**config.mk**
```make
export PLATFORM = ihp-sg13g2
export DESIGN_NAME = xor_crc_engine
export DESIGN_NICKNAME = d
export VERILOG_FILES = /design/src/rtl/xor_crc_engine.sv
export SDC_FILE = /design/constraint.sdc
export NUM_CORES = 1
export LEC_CHECK = 0
export ABC_AREA = 1
export CORE_UTILIZATION = 50
export DETAILED_ROUTE_END_ITERATION = 7
export DONT_BUFFER_PORTS = 1
export HOLD_SLACK_MARGIN = 0.02
export PLACE_DENSITY = 0.72
export SETUP_SLACK_MARGIN = 0.4
export SYNTH_ARGS = -nofsm -noshare
export SYNTH_HDL_FRONTEND = slang
export SYNTH_SLANG_ARGS = --single-unit
```
**constraint.sdc**
```tcl
create_clock -name clk -period 2 [get_ports clk]
set_input_delay 0.5 -clock clk [delete_from_list [all_inputs] [get_ports clk]]
set_output_delay 0.5 -clock clk [all_outputs]
set_load 0.02 [all_outputs]
```
**src/rtl/xor_crc_engine.sv**
```systemverilog
// Framed CRC/LFSR engine: absorbs DATA_W-bit words MSB-first, pulses out_valid with the final CRC.
// Latency 1 cycle after the last accepted word; in_ready drops only for the single DONE cycle.
module xor_crc_engine #(
  parameter int                WIDTH  = 8,
  parameter logic [WIDTH-1:0]  POLY   = 8'h07,
  parameter logic [WIDTH-1:0]  INIT   = 8'h00,
  parameter logic [WIDTH-1:0]  XOROUT = 8'h00,
  parameter int                DATA_W = 8
) (
  input  logic              clk,
  input  logic              rst,
  input  logic              start,
  input  logic              in_valid,
  input  logic [DATA_W-1:0] in_data,
  input  logic              last,
  output logic              in_ready,
  output logic              busy,
  output logic              out_valid,
  output logic [WIDTH-1:0]  crc_out,
  output logic              err
);

  typedef enum logic [1:0] {
    S_IDLE  = 2'd0,
    S_ACCUM = 2'd1,
    S_DONE  = 2'd2
  } state_t;

  state_t             state_q;
  logic [WIDTH-1:0]   crc_q;
  logic [WIDTH-1:0]   crc_out_q;
  logic               in_ready_q;
  logic               busy_q;
  logic               out_valid_q;
  logic               err_q;

  logic               accept;
  logic [WIDTH-1:0]   crc_d;

  function automatic logic [WIDTH-1:0] absorb(input logic [WIDTH-1:0] r_in,
                                              input logic [DATA_W-1:0] d);
    logic [WIDTH-1:0] r;
    logic             fb;
    r = r_in;
    for (int i = DATA_W - 1; i >= 0; i--) begin
      fb = r[WIDTH-1] ^ d[i];
      r  = {r[WIDTH-2:0], 1'b0} ^ (fb ? POLY : '0);
    end
    return r;
  endfunction

  // A start word is absorbed on top of INIT, not on top of the running register.
  always_comb begin
    accept = in_valid && in_ready_q && ((state_q == S_ACCUM) || start);
    crc_d  = absorb(start ? INIT : crc_q, in_data);
  end

  always_ff @(posedge clk) begin
    if (rst) begin
      state_q     <= S_IDLE;
      crc_q       <= INIT;
      crc_out_q   <= '0;
      in_ready_q  <= 1'b1;
      busy_q      <= 1'b0;
      out_valid_q <= 1'b0;
      err_q       <= 1'b0;
    end else begin
      out_valid_q <= 1'b0;
      err_q       <= 1'b0;
      unique case (state_q)
        S_IDLE, S_ACCUM: begin
          if (start) begin
            crc_q <= accept ? crc_d : INIT;
          end else if (accept) begin
            crc_q <= crc_d;
          end
          if (start && (state_q == S_ACCUM)) begin
            err_q <= 1'b1;
          end
          if (accept && last) begin
            state_q     <= S_DONE;
            in_ready_q  <= 1'b0;
            busy_q      <= 1'b0;
            out_valid_q <= 1'b1;
            crc_out_q   <= crc_d ^ XOROUT;
          end else if (start || (state_q == S_ACCUM)) begin
            state_q <= S_ACCUM;
            busy_q  <= 1'b1;
          end
        end
        S_DONE: begin
          state_q    <= S_IDLE;
          in_ready_q <= 1'b1;
        end
        default: begin
          state_q    <= S_IDLE;
          in_ready_q <= 1'b1;
          busy_q     <= 1'b0;
        end
      endcase
    end
  end

  assign in_ready  = in_ready_q;
  assign busy      = busy_q;
  assign out_valid = out_valid_q;
  assign crc_out   = crc_out_q;
  assign err       = err_q;

endmodule

```
==> results of run 1 <==
## state kept, by name, indices dropped and copies added, names as in the netlist
| name | cells |
|---|---|
| out_valid | 1 |
| state_q | 2 |
| in_ready | 1 |
| crc_q | 8 |
| busy | 1 |
| crc_out | 8 |
| err | 1 |
## Yosys cell counts, types with 2 or more instances
library cell / instances / area, µm²
inv_1: 7 / 38.1
dfrbpq_1: 22 / 1080
nand2_2: 10 / 109
nor3_1: 2 / 18.1
nor2b_1: 2 / 18.1
nand2b_1: 7 / 63.5
nand3_1: 7 / 63.5
nand2_1: 21 / 152
xor2_1: 5 / 72.6
xnor2_1: 11 / 160
nor2_1: 4 / 29.0
a21oi_1: 16 / 145
o21ai_1: 8 / 72.6
## per-stage QoR
stage               cells  worst slack (ps)  hold slack, ps  instance area, µm²  utilization, %
floorplan             152               686             269                2290               -
global placement      155               386             285                2300            58.6
detailed placement    155               359             294                2300            58.6
CTS                   162               560             315                2350            60.0
global route          162               454             313                2350            60.0
finish                162               537             312                2350            60.0
## worst max-delay path: cells and delay by family
family,cells,cell delay [ps]
simple gates,9,680
xor+xnor,1,110
buf+inv,2,180
compound gates,1,80
## worst max path at each step
stage | start | end | slack (ps) | cells past startpoint
2_1_floorplan | start | crc_q[2] | 690 | 9
3_3_place_gp | start | crc_q[2] | 390 | 11
3_5_place_dp | start | crc_q[2] | 360 | 13
4_1_cts | start | crc_q[2] | 560 | 13
5_1_grt | start | crc_q[2] | 450 | 13
6_report | start | crc_q[2] | 540 | 13
## layout make-up
| class | instances | area (µm²) |
|---|---|---|
| sequential | 22 | 1080 |
| clock inverter | 2 | 10.9 |
| fill | 220 | 1570 |
| tie | 22 | 160 |
| multi-input combinational | 97 | 956 |
| inverter | 9 | 67.1 |
| clock buffer | 5 | 45.4 |
| timing repair buffer | 5 | 36.3 |
## kinds of logic (layout without fill, tap and decap cells)
kind of cell           Yosys count  in the layout  share of synthesized area, %
other                            1             22                         0.339
AO/OA/AOI/OAI                   24             24                          10.2
flip-flops                      22             22                          50.4
buffers and inverters           11             21                          4.58
AND/OR/NAND/NOR                 57             57                          23.7
XOR/XNOR                        16             16                          10.9
## power groups by stage
stage / sequential [W] / clock [W] / combinational [W]
CTS: 0.000649 / 0.000155 / 0.000123
global route: 0.000650 / 0.000172 / 0.000139
global placement: 0.000661 / 0 / 0.000120
floorplan: 0.000656 / 0 / 0.000103
detailed placement: 0.000661 / 0 / 0.000122
finish: 0.000649 / 0.000148 / 0.000123
## metal layers
metal | track usage (%) | up-vias | routed length [µm]
Metal4 | 0.348 | 0 | 81
Metal5 | 0 | - | 0
Metal1 | - | 483 | -
Metal3 | 8.48 | 12 | 1500
Metal2 | 14.2 | 367 | 2030
==> run metrics, run 1 <==
Worst Path Max Fanout 8; Max VDD drop 2.32 mV; r2r endpoint crc_out[6]; r2r worst-path depth 8; synth-to-layout area growth 10.0%; flops & latches, synth 22; status completed; Final GP Congestion around 0.48; pwr/cell area 391 nW/µm²; initial antenna violation count 0; hold-fix buffers at CTS 0; drt wl/cell 22.3 µm; # rows 16; via count 862; Starting Density a little over half; synthesized area between 2000 and 2500 µm²; CTS tree done; DR DRC count 0; Max stage delay cell, worst path buf_1; Post-Synthesis Cells 131; Yosys cell types 22; post-synthesis sequential area ratio around half; Post-CTS Repair Setup Buffers 0; Clock Power Share roughly 16%; Port Buffers 0; critical path's largest stage delay 160 ps; Comb power frac roughly 13%; Switching Fraction 20.4%; Slew HR a little under nine tenths; HP Start crc_q[1]; initial DRC count 30; WP data required 2080 ps; fin nets 175; first-pass GRT wire length 5770 µm; Final Hold Fails 0; critical path cell sequence inv_8, buf_1, nand2_2, xnor2_1, nand2_1, nand2_2, nand2_1, nand2_1, nand2_2, nand2_2, nand2_2, nand3_1, a21oi_1; largest buffer count on any clock path 2; core area 3920 µm²; Well Taps 0; Final Skew around 12 ps; GRT Util Overall 5.58%; Die X 100 µm; Clock transition at path regs 70 ps; reg2reg setup slack 750 ps; nature of the critical path endpoint flop; vias in the first global route 922; CTS Sinks 22; setup violation total in the final timing report 0; Post-DRT Antenna Nets 0; max-fanout violation count 0; die area 10100 µm²; Top FF cell, synth dfrbpq_1; Syn Area/Cell 16.3 µm²; largest net degree at the start of global routing 15; clock latency on the worst-skew pair 200 ps; Sw Pwr ~0.00019 W; Warnings, synthesis 1; share of cells above drive strength 1 11.7%; grt ovf 0; CP Class in2reg; Crit path top cell by count nand2_2; post-route minimum period 1460 ps; worst slew pin tran 367 ps; Hold Path Sink crc_q[1]; Worst R2R Start in_ready; Detailed Routing Iterations Pass 1 3; Num CTS Buffers 5; DP HPWL 2880 µm; number of I/O pins 25; CP arrival about 1600 ps; RSZ-0062 raised after global routing false; max cap viols 0; Final Cycle Share 73.2%; total power 0.000919 W; setup TNS 0 ps; type of origin of the critical path input pin; drt total wl ~3600 µm; Hold Crit Depth 2; commonest cells after routing, fill and taps aside dfrbpq_1, tiehi, nand2_1; Int Power 0.000731 W; Resized Gates After CTS 0; Final Max Slew Viols 0; DIE HEIGHT 100 µm; Min-Delay Path Class reg2reg; Reg power frac between 70% and 80%; Vias per Instance 5.32; n_diodes 0; leakage 105 nW; H-tree levels 2; clk root buf buf_2; FMAX 683 MHz
Power figures use the tool's default switching activity.
==> run 2: changes to the inputs <==
Settings changed: PLACE_DENSITY 0.72 to 0.74.
Clock period 2 ns to 1.2 ns, I/O delays scaled along.
==> run 2 against run 1 <==
Worst setup slack got worse by 410 ps. Die area did not move. Sequential share of layout area fell by 5.5 points. Critical path type is now reg2reg. Largest cell class unchanged.
==> run metrics, run 2 (synthesis gave the netlist of run 1 again) <==
CTS tree done; Num CTS Buffers 5; r2r worst-path depth 8; initial DRC count 50; Switching Fraction 21.2%; Starting Density a little over half; number of I/O pins 25; FMAX 930 MHz; drt wl/cell slightly above 20 µm; GRT Util Overall 5.77%; DP HPWL 2900 µm; WHS 141 ps; max-fanout violation count 0; Final Cycle Share about nine tenths; core area 3920 µm²; r2r endpoint crc_q[3]; via count about 970; Worst Path Max Fanout 3; Final GP Congestion 0.479; Cell Count Post-Placement 170; Reg power frac 66.8%; Int Power between 0.001 and 0.0015 W; nature of the critical path endpoint flop; Well Taps 0; synth-to-layout area growth 27.9%; Worst R2R Start crc_q[7]; largest buffer count on any clock path 2; Final Skew roughly 2.6 ps; Crit. Startpoint crc_q[7]; critical path cell sequence nand2_2, nand2b_2, nand2_2, xnor2_1, buf_2, xor2_1, nand2b_1, a21oi_2; pwr/cell area roughly 600 nW/µm²; commonest cells after routing, fill and taps aside tiehi, nand2_2, buf_1; status completed; routed length on Metal3 between 1500 and 2000 µm; Sw Pwr 0.000346 W; post-route minimum period between 1000 and 1500 ps; Port Buffers 0; RSZ-0062 raised after global routing true; Min-Delay Path Class in2reg; type of origin of the critical path flop; grt ovf 0; Detailed Routing Iterations Pass 1 4; clk root buf buf_2; die area 10100 µm²; commonest non-fill, non-tap cell in the layout tiehi; Final Hold Fails 0; n_diodes 0; # rows 16; CP Class reg2reg; first-pass GRT wire length 6000 µm; drt total wl 3820 µm; reg2reg setup slack 120 ps; final cell count without fillers 188; Max stage delay cell, worst path dfrbpq_2; worst slew pin tran between 150 and 200 ps; DR DRC count 0; setup violation total in the final timing report 0; Vias per Instance about 5.1; initial antenna violation count 0; hold-fix buffers at CTS 0; Post-DP Area ~2500 µm²; CP arrival 1160 ps; Die X 100 µm; share of cells above drive strength 1 34.0%; Post-DRT Antenna Nets 0; WP data required 1290 ps; Slew HR 93.4%; clock latency on the worst-skew pair 200 ps; Comb power frac a little under a fifth; total power ~0.0016 W; vias in the first global route 991; DIE HEIGHT between 100 and 150 µm; CTS Sinks 22; largest net degree at the start of global routing 15; fin nets 201; Final Max Slew Viols 0; leakage 89.1 nW; critical path's largest stage delay 210 ps; Max VDD drop 4.22 mV; Worst Setup EP crc_q[3]; Metal4 WL roughly 64 µm; max cap viols 0; DRT Metal2 WL between 2000 and 2500 µm; H-tree levels 2; Clock Power Share 15.1%; Design Area, Final ~2700 µm²; Crit path top cell by count nand2_2; Clock transition at path regs 70 ps
[run 2: cell count changes in the layout (fill, tap and decap cells not counted), moves of 3 or more]
cell	delta
a21oi_2	+7
dfrbpq_2	+13
buf_2	+8
nand2_2	+9
nand2_1	-9
nor2_1	-3
a21oi_1	-7
nor2_2	+3
buf_1	+14
buf_8	+3
dfrbpq_1	-13
[run 2: worst min path at each step]
stage | end | slack (ps) | depth (start not counted) | start
after floorplan | err | 270 | 2 | state_q[0]
after global placement | err | 270 | 2 | state_q[0]
after detailed placement | err | 280 | 2 | state_q[0]
after CTS | crc_q[7] | 140 | 1 | rst
after global routing | crc_q[3] | 110 | 1 | rst
final | crc_q[3] | 140 | 1 | rst
[run 2: layout make-up]
| type | count | area [µm²] |
|---|---|---|
| inverter | 9 | 85.3 |
| clock inverter | 2 | 10.9 |
| fill | 195 | 1180 |
| sequential | 22 | 1100 |
| tie | 22 | 160 |
| timing repair buffer | 31 | 296 |
| multi-input combinational | 97 | 1040 |
| clock buffer | 5 | 45.4 |
[run 2: timing repair]
action / CTS / global route
resized for setup: 17 / 20
setup buffers: 9 / 2
gates cloned: 0 / 0
pin swaps: 13 / 8
hold endpoints to repair: 0 / 0
endpoints found under the setup margin: 17 / 28
[run 2: layer usage]
metal   track usage (%)  share of wire [%]  vias to the layer above
Metal1                -                  -                      538
Metal2             15.3                 57                      418
Metal3             8.59                 41                        9
Metal4                0                1.7                        0
Metal5                0                  0                        -
[run 2: power groups by stage]
stage / Sequential (W) / Clock (W) / Combinational [W]
after floorplan: 0.00109 / 0 / 0.000182
after global placement: 0.00110 / 0 / 0.000239
after detailed placement: 0.00110 / 0 / 0.000245
after CTS: 0.00108 / 0.000249 / 0.000278
after global routing: 0.00109 / 0.000285 / 0.000327
final: 0.00109 / 0.000246 / 0.000297
[run 2: stage by stage]
stage               setup WS (ps)  util (%)  TNS, ps
floorplan                     107         -        0
global placement             19.3      63.0        0
detailed placement          -14.7      63.0    -14.7
CTS                           125      68.1        0
global route                -6.14      69.8    -6.14
finish                        125      69.8        0
[run 2: critical path, delay by kind of cell, from the launching register on]
family	cells	cell delay, ps
and+or+nand+nor	4	320
xor gates and xnor gates	2	250
DFF	1	210
buffers and inverters	1	110
AOI/OAI and AO/OA	1	70
==> run 3: changes to the inputs <==
==> constraint.sdc (replaced) <==
create_clock -name clk -period 1.2 [get_ports clk]
set_input_delay 0.06 -clock clk [delete_from_list [all_inputs] [get_ports clk]]
set_output_delay 0.06 -clock clk [all_outputs]
set_load 0.02 [all_outputs]
==> run 3 against run 2 <==
The run now ends with hold timing unresolved. First-iteration DRC count up 110%. Final cell count up 1.6%. Die area unchanged. Non-clock buffer count up 2. Fmax down 5.6%. Global-route usage up 0.45 points. Flip-flop and latch count unchanged. Sequential share of layout area down 0.37 points. Clock-buffer cell count up 1. Clock skew up 15 ps. Via count up 7.3%. Critical path type unchanged. Largest power group unchanged.
==> run metrics, run 3 (synthesis gave the netlist of run 1 again) <==
Worst Setup EP crc_q[2]; H-tree levels 2; Crit. Startpoint crc_q[7]; Final Skew 17.5 ps; core area 3920 µm²; Well Taps 0; commonest cells after routing, fill and taps aside buf_1, tiehi, nand2_2; Starting Density 54.6%; die area between 10000 and 15000 µm²; vias in the first global route slightly above 1000; clock latency on the worst-skew pair 210 ps; Vias per Instance approximately 5.4; reg2reg setup slack 60 ps; max-fanout violation count 0; CP arrival 1210 ps; leakage 92.1 nW; post-route minimum period between 1000 and 1500 ps; pwr/cell area slightly above 600 nW/µm²; setup TNS 0 ps; initial DRC count 104; Detailed Routing Iterations Pass 1 4; Final Hold Fails 13; GRT Util Overall 6.22%; Worst Path Max Fanout 3; number of I/O pins 25; DP HPWL 2890 µm; status finished with violations; Final Cycle Share around 95%; WP depth 9; CP Class reg2reg; critical path cell sequence nand2_2, nand2b_2, nand2_2, xnor2_1, inv_1, nand3_1, nand3_1, nand3_1, a21oi_1; initial antenna violation count 0; largest buffer count on any clock path 2; Max VDD drop 4.69 mV; setup violation total in the final timing report 0; final core utilization between 60% and 70%; CTS Sinks 22; # rows 16; HP Start rst; r2r endpoint crc_q[2]; Final GP Congestion ~0.47; DR DRC count 0; Cell Count Post-Placement 155; nature of the critical path endpoint flop; Final Max Slew Viols 0; synth-to-layout area growth 27.8%; cell family with most CP delay simple AND/OR/NAND/NOR gates; Die X 100 µm; type of origin of the critical path flop; Slew HR 92.9%; Post-DRT Antenna Nets 0; Clock transition at path regs 80 ps; FMAX 878 MHz; failing checks hold timing; DIE HEIGHT 100 µm; grt ovf 0; CP Buf/Inv Count 1; RSZ-0062 raised after global routing true; r2r worst-path depth 9; fin nets 203; drt wl/cell ~22 µm; n_diodes 0; Worst R2R Start crc_q[7]; max cap viols 0; Num CTS Buffers 5; first-pass GRT wire length around 6600 µm; drt total wl between 4000 and 5000 µm; worst slew pin tran 178 ps; WHS -106 ps; Max stage delay cell, worst path dfrbpq_2; via count 1035; Min-Delay Path Class in2reg; CTS tree done; critical path's largest stage delay 220 ps; largest net degree at the start of global routing 15; commonest non-fill, non-tap cell in the layout buf_1; WP data required 1280 ps; clk root buf buf_2; Crit path top cell by count nand3_1; Port Buffers 0; final cell count without fillers 191; share of cells above drive strength 1 29.3%
[run 3: cell count changes in the layout (fill, tap and decap cells not counted), sizes merged]
cell	previous run	this run
buf	36	39
[run 3: worst min-delay path by stage]
stage	endpoint	cells after the start
final	crc_q[7]	1
after global routing	crc_q[5]	1
after CTS	crc_q[5]	1
after detailed placement	crc_q[2]	1
after global placement	crc_q[2]	1
after floorplan	state_q[1]	1
[run 3: timing repair]
action                                 in CTS  in global routing
gates resized for setup                    17                 14
setup endpoints to repair                  17                 20
setup buffers                              22                  6
pin swaps                                  16                 16
endpoints found under the hold margin      14                 14
[run 3: worst reg2reg max path, stage delays in order (launching register included)]
cell      delay (ps)
dfrbpq_2         220
nand2_2           70
nand2b_2          40
nand2_2           70
xnor2_1          140
inv_1             60
nand3_1          130
nand3_1          110
nand3_1           90
a21oi_1           80
[run 3: final cells by class]
cell class	instances	area (µm²)
clock buffer	6	52.6
clock inverter	2	10.9
timing repair buffer	33	299
inverter	9	68.9
multi-input combinational	97	1050
fill	174	1180
sequential	22	1090
tie	22	160
[run 3: metrics by stage]
| step | total power, W | setup WS (ps) | hold slack, ps | area (µm²) |
|---|---|---|---|---|
| after floorplan | 0.00127 | 210 | 124 | 2310 |
| after global placement | 0.00130 | 181 | 119 | 2320 |
| after detailed placement | 0.00131 | 82.5 | 124 | 2320 |
| after CTS | 0.00161 | 109 | -108 | 2630 |
| after global routing | 0.00172 | -38.6 | -132 | 2730 |
| final | 0.00165 | 61.1 | -106 | 2730 |
[run 3: metal layers]
| layer | global-route usage (%) | wire (µm) |
|---|---|---|
| Metal2 | 16.4 | 2250 |
| Metal5 | 0 | 0 |
| Metal4 | 0 | 176 |
| Metal3 | 9.38 | 1780 |
[run 3: power breakdown]
group	internal, W	switching (W)
clock network	0.0000977	0.000162
logic	0.000142	0.000161
registers	0.00105	0.0000370
total	0.00129	0.000360
